### src/rtl/ksa4_pkg.sv
// Shared types and helpers for the 4-bit pipelined Kogge-Stone adder.
// Generate/propagate pair plus the prefix combine operators.
package ksa4_pkg;

    localparam int WIDTH   = 4;
    localparam int LATENCY = 4;

    typedef struct packed {
        logic g;
        logic p;
    } pg_t;

    // Black cell: group (G,P) of a high span merged with the adjacent low span.
    function automatic pg_t pg_combine(input pg_t hi, input pg_t lo);
        pg_t r;
        r.g = hi.g | (hi.p & lo.g);
        r.p = hi.p & lo.p;
        return r;
    endfunction

    // Gray cell: only the group generate is needed once the span reaches bit 0.
    function automatic logic carry_combine(input pg_t hi, input logic lo_g);
        return hi.g | (hi.p & lo_g);
    endfunction

endpackage

### src/rtl/ksa4_prefix_cell.sv
// Kogge-Stone black cell: combines two adjacent (G,P) spans into one.
module ksa4_prefix_cell
    import ksa4_pkg::*;
(
    input  pg_t hi,
    input  pg_t lo,
    output pg_t grp
);

    assign grp = pg_combine(hi, lo);

endmodule

### src/rtl/ksa4_pipelined_adder.sv
// 4-stage pipelined 4-bit Kogge-Stone adder with carry-in, bit-level pad ports.
// Optional KSA4_OVERFLOW_EN adds ovf_Pad, the registered two's-complement overflow flag.
module ksa4_pipelined_adder
    import ksa4_pkg::*;
(
    input  logic GCLK_Pad,
    input  logic rst_Pad,
    input  logic a0_Pad,
    input  logic a1_Pad,
    input  logic a2_Pad,
    input  logic a3_Pad,
    input  logic b0_Pad,
    input  logic b1_Pad,
    input  logic b2_Pad,
    input  logic b3_Pad,
    input  logic cin_Pad,
    output logic sum0_Pad,
    output logic sum1_Pad,
    output logic sum2_Pad,
    output logic sum3_Pad,
    output logic cout_Pad
`ifdef KSA4_OVERFLOW_EN
    ,
    output logic ovf_Pad
`endif
);

    logic [WIDTH-1:0] a;
    logic [WIDTH-1:0] b;

    assign a = {a3_Pad, a2_Pad, a1_Pad, a0_Pad};
    assign b = {b3_Pad, b2_Pad, b1_Pad, b0_Pad};

    // Stage 1: bitwise generate/propagate, carry-in folded into bit 0's generate.
    logic [WIDTH-1:0] g1;
    logic [WIDTH-1:0] p1;
    logic             cin1;

    always_ff @(posedge GCLK_Pad) begin
        if (rst_Pad) begin
            g1   <= '0;
            p1   <= '0;
            cin1 <= 1'b0;
        end else begin
            g1   <= {a[3:1] & b[3:1], (a[0] & b[0]) | ((a[0] ^ b[0]) & cin_Pad)};
            p1   <= a ^ b;
            cin1 <= cin_Pad;
        end
    end

    // Stage 2: span-1 prefix. Bits 2 and 3 keep their group propagate for stage 3.
    pg_t  s2_pg [3:2];
    logic s2_g1;

    for (genvar i = 2; i < WIDTH; i++) begin : g_span1
        ksa4_prefix_cell u_cell (
            .hi  ({g1[i],   p1[i]}),
            .lo  ({g1[i-1], p1[i-1]}),
            .grp (s2_pg[i])
        );
    end

    assign s2_g1 = carry_combine({g1[1], p1[1]}, g1[0]);

    logic [WIDTH-1:0] gg2;
    logic [3:2]       gp2;
    logic [WIDTH-1:0] p2;
    logic             cin2;

    always_ff @(posedge GCLK_Pad) begin
        if (rst_Pad) begin
            gg2  <= '0;
            gp2  <= '0;
            p2   <= '0;
            cin2 <= 1'b0;
        end else begin
            gg2  <= {s2_pg[3].g, s2_pg[2].g, s2_g1, g1[0]};
            gp2  <= {s2_pg[3].p, s2_pg[2].p};
            p2   <= p1;
            cin2 <= cin1;
        end
    end

    // Stage 3: span-2 prefix completes every group generate G[i:0].
    logic [WIDTH-1:0] gg3;
    logic [WIDTH-1:0] p3;
    logic             cin3;

    always_ff @(posedge GCLK_Pad) begin
        if (rst_Pad) begin
            gg3  <= '0;
            p3   <= '0;
            cin3 <= 1'b0;
        end else begin
            gg3  <= {carry_combine({gg2[3], gp2[3]}, gg2[1]),
                     carry_combine({gg2[2], gp2[2]}, gg2[0]),
                     gg2[1:0]};
            p3   <= p2;
            cin3 <= cin2;
        end
    end

    // Stage 4: sum bits from propagate XOR incoming carry; outputs come straight from here.
    logic [WIDTH-1:0] sum4;
    logic             cout4;

    always_ff @(posedge GCLK_Pad) begin
        if (rst_Pad) begin
            sum4  <= '0;
            cout4 <= 1'b0;
        end else begin
            sum4  <= p3 ^ {gg3[2:0], cin3};
            cout4 <= gg3[3];
        end
    end

    assign sum0_Pad = sum4[0];
    assign sum1_Pad = sum4[1];
    assign sum2_Pad = sum4[2];
    assign sum3_Pad = sum4[3];
    assign cout_Pad = cout4;

`ifdef KSA4_OVERFLOW_EN
    // Carry into the sign bit differs from carry out of it.
    logic ovf4;

    always_ff @(posedge GCLK_Pad) begin
        if (rst_Pad) begin
            ovf4 <= 1'b0;
        end else begin
            ovf4 <= gg3[2] ^ gg3[3];
        end
    end

    assign ovf_Pad = ovf4;
`endif

endmodule

### config.mk
export PLATFORM = asap7
export DESIGN_NAME = ksa4_pipelined_adder
export DESIGN_NICKNAME = d
export VERILOG_FILES = /design/src/rtl/ksa4_pkg.sv /design/src/rtl/ksa4_prefix_cell.sv /design/src/rtl/ksa4_pipelined_adder.sv
export SDC_FILE = /design/constraint.sdc
export NUM_CORES = 1
export LEC_CHECK = 0
export BUFFER_PORTS_ARGS = -buffer_cell BUFx2_ASAP7_75t_R
export CAP_MARGIN = 20
export CORE_MARGIN = 2
export CORE_UTILIZATION = 56
export CORNER = BC
export DETAILED_ROUTE_END_ITERATION = 6
export PLACE_DENSITY_LB_ADDON = 0.25
export SETUP_SLACK_MARGIN = 50.0
export SLEW_MARGIN = 20
export SYNTH_ARGS = -nofsm -noshare
export SYNTH_HDL_FRONTEND = slang
export SYNTH_SLANG_ARGS = --single-unit
### constraint.sdc
# times in ps, capacitances in fF
create_clock -name GCLK_Pad -period 110 [get_ports GCLK_Pad]
set_input_delay 22 -clock GCLK_Pad [delete_from_list [all_inputs] [get_ports GCLK_Pad]]
set_output_delay 22 -clock GCLK_Pad [all_outputs]
set_load 2 [all_outputs]
### asap7_excerpts/config.mk
# Excerpt of asap7/config.mk
# A value set with ?= is a default, which the design's own settings replace.
export DONT_USE_CELLS          = *x1p*_ASAP7* *xp*_ASAP7*
export DONT_USE_CELLS          += SDF* ICG*
export PLACE_DENSITY ?= 0.60
export MIN_ROUTING_LAYER       ?= M2
export MIN_CLK_ROUTING_LAYER   ?= M4
export MAX_ROUTING_LAYER       ?= M7
### asap7_excerpts/tech.lef
# Excerpt of asap7/lef/asap7_tech_1x_201209.lef
LAYER M1
  TYPE ROUTING ;
  DIRECTION VERTICAL ;
  PITCH 0.036 ;
  WIDTH 0.018 ;
END M1
LAYER M2
  TYPE ROUTING ;
  DIRECTION HORIZONTAL ;
  WIDTH 0.018 ;
  PITCH 0.045 0.036 ;
END M2
LAYER M3
  TYPE ROUTING ;
  DIRECTION VERTICAL ;
  PITCH 0.036 ;
  WIDTH 0.018 ;
END M3
LAYER M4
  TYPE ROUTING ;
  DIRECTION HORIZONTAL ;
  PITCH 0.048 ;
  WIDTH 0.024 ;
END M4
LAYER M5
  TYPE ROUTING ;
  DIRECTION VERTICAL ;
  PITCH 0.048 ;
  WIDTH 0.024 ;
END M5
LAYER M6
  TYPE ROUTING ;
  DIRECTION HORIZONTAL ;
  PITCH 0.064 ;
  WIDTH 0.032 ;
END M6
LAYER M7
  TYPE ROUTING ;
  DIRECTION VERTICAL ;
  PITCH 0.064 ;
  WIDTH 0.032 ;
  TYPE ROUTING ;
  DIRECTION VERTICAL ;
END M7
# Excerpt of asap7/lef/asap7sc7p5t_28_R_1x_220121a.lef
SITE asap7sc7p5t
  CLASS CORE ;
  SIZE 0.054 BY 0.270 ;
END asap7sc7p5t
### asap7_excerpts/setRC.tcl
# Excerpt of asap7/setRC.tcl
# kohm/um and fF/um, for estimates until the routed wires are extracted.
set_layer_rc -layer M2 -resistance 4.62311E-02 -capacitance 1.84542E-01
set_layer_rc -layer M3 -resistance 3.63251E-02 -capacitance 1.53955E-01
set_layer_rc -layer M4 -resistance 2.03083E-02 -capacitance 1.89434E-01
set_layer_rc -layer M5 -resistance 1.93005E-02 -capacitance 1.71593E-01
set_layer_rc -layer M6 -resistance 1.18619E-02 -capacitance 1.76146E-01
set_layer_rc -layer M7 -resistance 1.25311E-02 -capacitance 1.47030E-01
set_wire_rc -signal -resistance 3.23151E-02 -capacitance 1.73323E-01
set_wire_rc -clock -resistance 5.13971E-02 -capacitance 1.44549E-01
### asap7_excerpts/cells.lib
/* Parts of the Liberty data used for synthesis and timing (excerpt, values as in the source). It
   holds, for a selection of cell families, the type with the most total area after synthesis (run
   1). It also covers part of the worst setup path after synthesis (run 1). Delay tables are given
   for some arcs of that path, cut to the rows and columns near its slews and loads. Units and
   nominal conditions, the same in each file, are given once. Other cells, attributes and tables are
   omitted. */
/* asap7/lib/NLDM/asap7sc7p5t_INVBUF_RVT_FF_nldm_220122.lib.gz */
library (asap7sc7p5t_INVBUF_RVT_FF_nldm_211120) {
  delay_model : table_lookup;
  capacitive_load_unit (1,ff);
  leakage_power_unit : "1pW";
  time_unit : "1ps";
  voltage_unit : "1V";
  input_threshold_pct_fall : 50;
  input_threshold_pct_rise : 50;
  nom_temperature : 0;
  nom_voltage : 0.77;
  output_threshold_pct_fall : 50;
  output_threshold_pct_rise : 50;
  slew_lower_threshold_pct_fall : 10;
  slew_lower_threshold_pct_rise : 10;
  slew_upper_threshold_pct_fall : 90;
  slew_upper_threshold_pct_rise : 90;
  operating_conditions (PVT_0P77V_0C) {
    process : 1;
    temperature : 0;
    voltage : 0.77;
  }
  lu_table_template (delay_template_7x7_x1) {
    variable_1 : input_net_transition;
    variable_2 : total_output_net_capacitance;
  }
  cell (BUFx12f_ASAP7_75t_R) {
    area : 0.26244;
    leakage_power () {
      value : 521.86;
    }
    pin (Y) {
      direction : output;
      function : "A";
    }
    pin (A) {
      direction : input;
      capacitance : 2.60175;
      rise_capacitance : 2.60175;
      fall_capacitance : 2.59691;
    }
  }
  cell (INVx2_ASAP7_75t_R) {
    area : 0.05832;
    pin (Y) {
      direction : output;
      function : "!A";
      timing () {
        related_pin : "A";
        timing_sense : negative_unate;
        timing_type : combinational;
        cell_rise (delay_template_7x7_x1) {
          index_1 ("10, 20");
          index_2 ("1.44, 2.88");
          values ( \
            "6.27745, 8.52927", \
            "8.25895, 11.2629" \
          );
        }
      }
    }
    pin (A) {
      direction : input;
      capacitance : 1.32045;
      rise_capacitance : 1.31949;
      fall_capacitance : 1.32045;
    }
  }
}
/* asap7/lib/NLDM/asap7sc7p5t_SIMPLE_RVT_FF_nldm_211120.lib.gz */
library (asap7sc7p5t_SIMPLE_RVT_FF_nldm_250407) {
  lu_table_template (delay_template_7x7) {
    variable_1 : input_net_transition;
    variable_2 : total_output_net_capacitance;
  }
  cell (AND2x2_ASAP7_75t_R) {
    area : 0.08748;
    cell_leakage_power : 91.3895;
    leakage_power () {
      value : 91.3895;
    }
    pin (Y) {
      direction : output;
      function : "(A * B)";
    }
    pin (A) {
      direction : input;
      capacitance : 0.565527;
      rise_capacitance : 0.565527;
      fall_capacitance : 0.554236;
    }
    pin (B) {
      direction : input;
      capacitance : 0.577011;
      rise_capacitance : 0.576139;
      fall_capacitance : 0.577011;
    }
  }
  cell (NOR2x2_ASAP7_75t_R) {
    area : 0.1458;
    cell_leakage_power : 91.7483;
    leakage_power () {
      value : 91.7483;
    }
    pin (Y) {
      direction : output;
      function : "(!A * !B)";
    }
    pin (A) {
      direction : input;
      capacitance : 2.10831;
      rise_capacitance : 2.03878;
      fall_capacitance : 2.10831;
    }
    pin (B) {
      direction : input;
      capacitance : 2.22658;
      rise_capacitance : 2.22658;
      fall_capacitance : 2.22236;
    }
  }
  cell (OR3x4_ASAP7_75t_R) {
    area : 0.13122;
    pin (Y) {
      direction : output;
      function : "(A) + (B) + (C)";
      timing () {
        related_pin : "B";
        timing_sense : positive_unate;
        timing_type : combinational;
        cell_fall (delay_template_7x7) {
          index_1 ("20, 40");
          index_2 ("2.88, 5.76");
          values ( \
            "36.9764, 40.36", \
            "41.6413, 45.0155" \
          );
        }
      }
    }
    pin (A) {
      direction : input;
      capacitance : 0.654447;
      rise_capacitance : 0.654447;
      fall_capacitance : 0.653535;
    }
    pin (B) {
      direction : input;
      capacitance : 0.61331;
      rise_capacitance : 0.601332;
      fall_capacitance : 0.61331;
    }
    pin (C) {
      direction : input;
      capacitance : 0.642274;
      rise_capacitance : 0.629665;
      fall_capacitance : 0.642274;
    }
  }
  cell (XOR2x2_ASAP7_75t_R) {
    area : 0.16038;
    cell_leakage_power : 157.72;
    leakage_power () {
      value : 157.72;
    }
    pin (Y) {
      direction : output;
      function : "(A * !B) + (!A * B)";
    }
    pin (A) {
      direction : input;
      capacitance : 0.995826;
      rise_capacitance : 0.918719;
      fall_capacitance : 0.995826;
    }
    pin (B) {
      direction : input;
      capacitance : 1.08174;
      rise_capacitance : 1.08174;
      fall_capacitance : 1.0752;
    }
  }
}
/* asap7/lib/NLDM/asap7sc7p5t_SEQ_RVT_FF_nldm_220123.lib */
library (asap7sc7p5t_SEQ_RVT_FF_nldm_220123) {
  lu_table_template (delay_template_7x7) {
    variable_1 : input_net_transition;
    variable_2 : total_output_net_capacitance;
  }
  cell (DFFHQNx1_ASAP7_75t_R) {
    area : 0.2916;
    leakage_power () {
      value : 150.698;
    }
    pin (QN) {
      direction : output;
      function : "IQN";
      timing () {
        related_pin : "CLK";
        timing_sense : non_unate;
        timing_type : rising_edge;
        cell_fall (delay_template_7x7) {
          index_1 ("5, 10");
          index_2 ("2.88, 5.76");
          values ( \
            "41.5655, 50.4255", \
            "43.095, 51.954" \
          );
        }
      }
    }
    pin (CLK) {
      direction : input;
      capacitance : 0.52201;
      rise_capacitance : 0.517449;
      fall_capacitance : 0.52201;
    }
    pin (D) {
      direction : input;
      capacitance : 0.62135;
      rise_capacitance : 0.62135;
      fall_capacitance : 0.619256;
    }
    ff (IQN,IQNN) {
      clocked_on : "CLK";
      next_state : "!D";
    }
  }
}
Cells and area after synthesis (run 1), for the excerpt's cell types

Instances and area:

| library cell    | number | area (sq um) |
|---|---|---|
| DFFHQNx1        | 34     | 9.914 |
| NOR2x2          | 10     | 1.458 |
| XOR2x2          | 8      | 1.283 |
| AND2x2          | 9      | 0.787 |
| BUFx12f         | 2      | 0.525 |
| OR3x4           | 2      | 0.262 |
| INVx2           | 2      | 0.117 |
| other types (8) | 26     | 2.216 |
| all cells       | 93     | 16.563 |

Worst setup path after synthesis (run 1), arc by arc

Ideal clock, no wire load.

Kind: reg-to-reg
Launch clock arrival: 0.0 ps

Arc by arc:

| library cell | arc       | edge in and out | slew at the input (ps) | load capacitance (fF) | arc delay (ps) |
|---|---|---|---|---|---|
| DFFHQNx1     | CLK to QN | rise to fall    | 0.0                    | 3.95                  | 43.3 |
| OR3x4        | B to Y    | fall to fall    | 29.8                   | 1.32                  | 37.4 |
| INVx2        | A to Y    | fall to rise    | 12.0                   | 0.62                  | 5.3 |

Arrival: 86.1 ps
Required time: 95.1 ps
Setup slack: 9.0 ps

==> results of run 1 <==
-- worst paths after layout --
path             from       end  slack (ps)  cells after the start
max          cout_Pad  cout_Pad          -6                      2
max reg2reg     p1[2]    gp2[2]          15                      2
min reg2reg    gg3[3]  cout_Pad          31                      1
min            a2_Pad     g1[2]           6                      3
-- sequential cells by signal, summed over array words and instances (netlist names), 2 cells and up --
signal and count:
g1 4, gg2 4, gg3 4, p1 4, p2 4, p3 4, sum4 4, gp2 2
-- cell usage after synthesis --
master and count:
OA21x2 5, XOR2x2 8, MAJx2 1, AND3x1 3, AND2x2 9, INVx1 5, BUFx12f 2, NOR2x1 9
INVx2 2, OR3x4 2, AND2x4 1, INVx3 1, BUFx3 1, DFFHQNx1 34, NOR2x2 10
-- per-layer routing --
| layer | vias up | part of all wire [%] | track usage, % |
|---|---|---|---|
| M1 | 345 | - | - |
| M5 | 0 | 4.1 | 1.94 |
| M2 | 363 | 29 | 4.23 |
| M7 | - | 0 | 0 |
| M4 | 6 | 19 | 3.01 |
| M3 | 23 | 46 | 5.48 |
| M6 | 0 | 0 | 0 |
-- power groups by stage --
stage | Sequential (mW) | Combinational, mW | Clock (mW)
final | 0.498 | 0.0951 | 0.223
after global routing | 0.498 | 0.0993 | 0.243
after CTS | 0.498 | 0.0959 | 0.228
after detailed placement | 0.516 | 0.0827 | 0
after global placement | 0.516 | 0.0816 | 0
after floorplan | 0.517 | 0.0660 | 0
-- worst max-delay path: stages (launching register included) --
cell and delay, ps:
DFFHQNx1 38, INVx1 6, BUFx3 14
-- repair_timing --
item                                   CTS  global route
setup endpoints to repair               24            25
pin swaps                                1             2
setup buffers                            3             0
gates resized for setup                  8             0
hold buffers                             7             0
endpoints found under the hold margin    4             0
-- area by class of cell --
cell class | count | share of cell area, %
inverters | 8 | 2.58
flip-flops and latches | 34 | 48.7
multi-input cells | 48 | 27.9
clock buffers | 7 | 2.51
well taps | 38 | 5.44
repair buffers | 30 | 12.8
-- cells by family after synthesis --
family	synth area share [%]
DFF	59.9
buffers and inverters	6.16
AOI/OAI and AO/OA	3.08
xor gates and xnor gates	7.75
and+or+nand+nor	22.4
adders and majority gates	0.792
==> flow_summary.yaml, run 1 <==
cells_and_area:
  fill_cells: 123
  drive_gt1_share_pct: 59.8
  stdcell_count: 165
  layout_common_cells: "DFFHQNx1, BUFx2, BUFx3"
  final_common_cell: "DFFHQNx1"
  finalNetCount: 138
  final_util_pct: 74.2
  areaGrowthSynthToFinish_pct: 22.9
  diodes: 0
  multi_input_area_sq_um: 5.69
  regArea_sq_um: 9.91
  stdcell_area_sq_um: 20.4
die:
  start_util_pct: 60.4
  io_pins: 16
  chipHeight_um: 9.44
  dieArea_sq_um: 89.1
  die_w_um: 9.44
  placementRows: 19
  coreArea_sq_um: 27.4
sta:
  hold_viol: 0
  setup_slack_ps: -6.41
  tightest_slew_ps: 40.0
  fin_tns_setup_ps: -29.5
  clock_skew_ps: 2.13
  fin_crit_ps: 116
  period_share_pct: 106
  final_max_slew_viol_count: 0
  setup_violations: 5
  hold_ws_ps: 6.40
  rsz0062_at_grt: "true"
  slew_headroom_pct: 87.5
  max_freq_mhz: 8590
power:
  power_density_nw_per_um2: 40100
  total_power_uw: 816
  p_int_uw: 629
  max-vdd-ir-drop_uv: 18800
  comb_power_share_pct: 11.7
  p_sw_uw: 187
  seq_power_share_pct: 61.0
  power_frac_clock_pct: 27.3
  leakagePower_nw: 12.8
  switching_share_pct: 22.9
job:
  maxCapViolations: 0
logic_synthesis:
  ys_ff_latch: 34
  yosys.area.top_type: "DFFHQNx1"
  synth_top_area_share_pct: 59.9
  yosysWarnings: 1
  syn_nets: 104
  ys_types: 15
  syn_inst: 93
  synth.avg_cell_area_sq_um: 0.178
  syn_area_sq_um: 16.6
  yosysSeqAreaShare_pct: 59.9
  synth_area_leaders: "DFFHQNx1, NOR2x2, XOR2x2, AND2x2, NOR2x1"
grt:
  grt_pass1_wl_um: 318
  first_global_vias: 813
  grt.overflow.total: 0
  track_usage_pct: 2.94
  grt_max_degree: 17
cts:
  cts_tree: "done"
  cts_buffers: 5
  clk_transition_reported_paths_ps: 20
  cts_root_buf: "BUFx2"
  clk_latency_ps: 36
  clock_path_buffers: 2
  cts.sinks: 34
  ctsHtreeMaxLevel: 2
placed_design:
  dp_hpwl_um: 131
  placed_cells_incl_taps: 148
  place_area_sq_um: 18.8
  numPortBuffers: 15
  dp_worst_setup_slack_ps: 5.18
  place.gp.congestion: 0.480
drt:
  drt-m2-wl_um: 50
  vias: 737
  first_pass_iters: 2
  routed_via_density: 4.47
  routed-wl-m3_um: 79
  routed_wl_um: 171
  wire_per_inst_um: 1.04
  drcViolationCount: 0
  dr_wl_m4_um: 33
  ant_nets: 0
  drtIter0Drc: 7
setup_path:
  endpoint_kind: "output port"
  required_ps: 88
  crit_type: "reg2out"
  cp_max_fo: 1
  start_kind: "register"
  worst_ep_arrival_time_ps: 94
run_status:
  violations: "negative setup slack"
  outcome: "finished with violations"
hold_path:
  hold_class: "in2reg"
Power figures use the tool's default switching activity.
==> run 2, diff against run 1 <==
--- a/config.mk
+++ b/config.mk
@@ -12,6 +12,7 @@
 export CORNER = BC
 export DETAILED_ROUTE_END_ITERATION = 6
 export PLACE_DENSITY_LB_ADDON = 0.25
+export REMOVE_ABC_BUFFERS = 1
 export SETUP_SLACK_MARGIN = 50.0
 export SLEW_MARGIN = 20
 export SYNTH_ARGS = -nofsm -noshare
==> flow_summary.yaml, run 2 (synthesis results as in run 1) <==
run_status:
  outcome: "finished with violations"
  violations: "negative setup slack"
sta:
  setup_slack_ps: -6.85
  max_freq_mhz: 8560
  hold_viol: 0
  clock_skew_ps: 2.69
  slew_headroom_pct: 84.8
  rsz0062_at_grt: "true"
  tightest_slew_ps: 48.8
  final_max_slew_viol_count: 0
  fin_crit_ps: 117
  setup_violations: 5
  period_share_pct: 106
setup_path:
  start_kind: "register"
  crit_family: "flip-flops"
  slowest_stage: "DFFHQNx1"
  r2r_cells: 2
  slowest_delay_ps: 38
  worst_ep_arrival_time_ps: 95
  r2r-start: "p1[2]"
  r2r-end: "gp2[3]"
  cp_max_fo: 1
  critical_path_buf_inv_count: 2
  r2r_slack_ps: 17
  endpoint_kind: "output port"
  crit_type: "reg2out"
  required_ps: 88
  crit_path_cell_trace: "INVx1, BUFx3"
die:
  start_util_pct: 60.4
  placementRows: 19
  dieArea_sq_um: 89.1
  io_pins: 16
  die_w_um: 9.44
  coreArea_sq_um: 27.4
  chipHeight_um: 9.44
grt:
  track_usage_pct: 2.75
  first_global_vias: 778
  grt_pass1_wl_um: 297
  grt.overflow.total: 0
  grt_max_degree: 14
cts:
  cts_tree: "done"
  ctsHtreeMaxLevel: 2
  clock_path_buffers: 2
  clk_latency_ps: 36
  cts.sinks: 34
  cts_buffers: 5
  clk_transition_reported_paths_ps: 21
  cts_root_buf: "BUFx2"
cells_and_area:
  drive_gt1_share_pct: 60.2
  layout_common_cells: "DFFHQNx1, BUFx2, BUFx3"
  areaGrowthSynthToFinish_pct: 22.1
  diodes: 0
  fill_cells: 126
  finalNetCount: 138
  final_common_cell: "DFFHQNx1"
  final_util_pct: 73.7
placed_design:
  numPortBuffers: 15
  dp_hpwl_um: 136
  place.gp.congestion: 0.484
drt:
  wire_per_inst_um: 1.01
  vias: 754
  drcViolationCount: 0
  routed_via_density: 4.54
  routed-wl-m3_um: 82
  first_pass_iters: 2
  ant_nets: 0
  routed_wl_um: 167
  drtIter0Drc: 6
  dr_wl_m4_um: 28
  drt-m2-wl_um: 49
hold_path:
  hold_path_end: "g1[1]"
  min_path_cells: 3
  hold_class: "in2reg"
  min_from: "a1_Pad"
job:
  maxCapViolations: 0
power:
  max-vdd-ir-drop_uv: 19300
  total_power_uw: 887
  leakagePower_nw: 12.5
  power_density_nw_per_um2: 43800
run 2: changes by cell type in the layout (fill, tap and decap cells not counted), sizes merged:
| cell | delta |
|---|---|
| BUF | +1 |
run 2: stage by stage:
step / setup WS (ps) / TNS, ps / instances / area (sq um) / hold WS [ps]
after floorplan: 8.99 / 0 / 90 / 16.0 / 16.5
after global placement: 11.0 / 0 / 148 / 18.6 / 33.1
after detailed placement: 8.77 / 0 / 148 / 18.6 / 33.1
after CTS: -8.11 / -38.1 / 166 / 20.2 / 4.92
after global routing: -12.1 / -56.8 / 166 / 20.2 / 3.57
final: -6.85 / -30.9 / 166 / 20.2 / 5.66
run 2: worst max-delay path by stage:
stage          endpoint      from  cells past startpoint
6_report       sum2_Pad   sum4[2]                      2
5_1_grt        cout_Pad  cout_Pad                      2
4_1_cts        sum2_Pad   sum4[2]                      2
3_5_place_dp     gg2[1]   rst_Pad                      3
3_3_place_gp     gg3[2]   rst_Pad                      3
2_1_floorplan    gp2[2]     p1[2]                      2
run 2: worst min-delay path: stages:
cell    delay (ps)
BUFx2           10
BUFx2           13
AND3x1          10
run 2: timing repair:
| item | 4_1_cts | 5_1_grt |
|---|---|---|
| hold endpoints to repair | 4 | 0 |
| resized for setup | 5 | 0 |
| hold buffers | 7 | 0 |
| setup buffers | 3 | 0 |
| pin swaps | 7 | 3 |
| endpoints found under the setup margin | 23 | 24 |
run 2: power by group:
part           total, mW  switching, mW  internal, mW
Sequential         0.497         0.0110         0.486
Clock              0.301          0.146         0.155
Combinational     0.0885         0.0352        0.0532
Total              0.887          0.192         0.694
run 2: layout make-up:
class,instances,area [sq um],area share (%)
tap,38,1.11,5.48
inverter,8,0.408,2.02
clock buffer,8,0.787,3.89
timing repair buffer,30,2.38,11.8
sequential,34,9.91,49.0
multi-input combinational,48,5.63,27.8
run 2: per-layer routing:
layer / up-vias / GRT usage [%] / share of wire [%]
M7: - / 0 / 0
M3: 25 / 5.38 / 49
M1: 346 / - / -
M6: 0 / 0 / 0
M5: 0 / 1.80 / 4.2
M2: 378 / 3.41 / 29
M4: 5 / 3.10 / 17
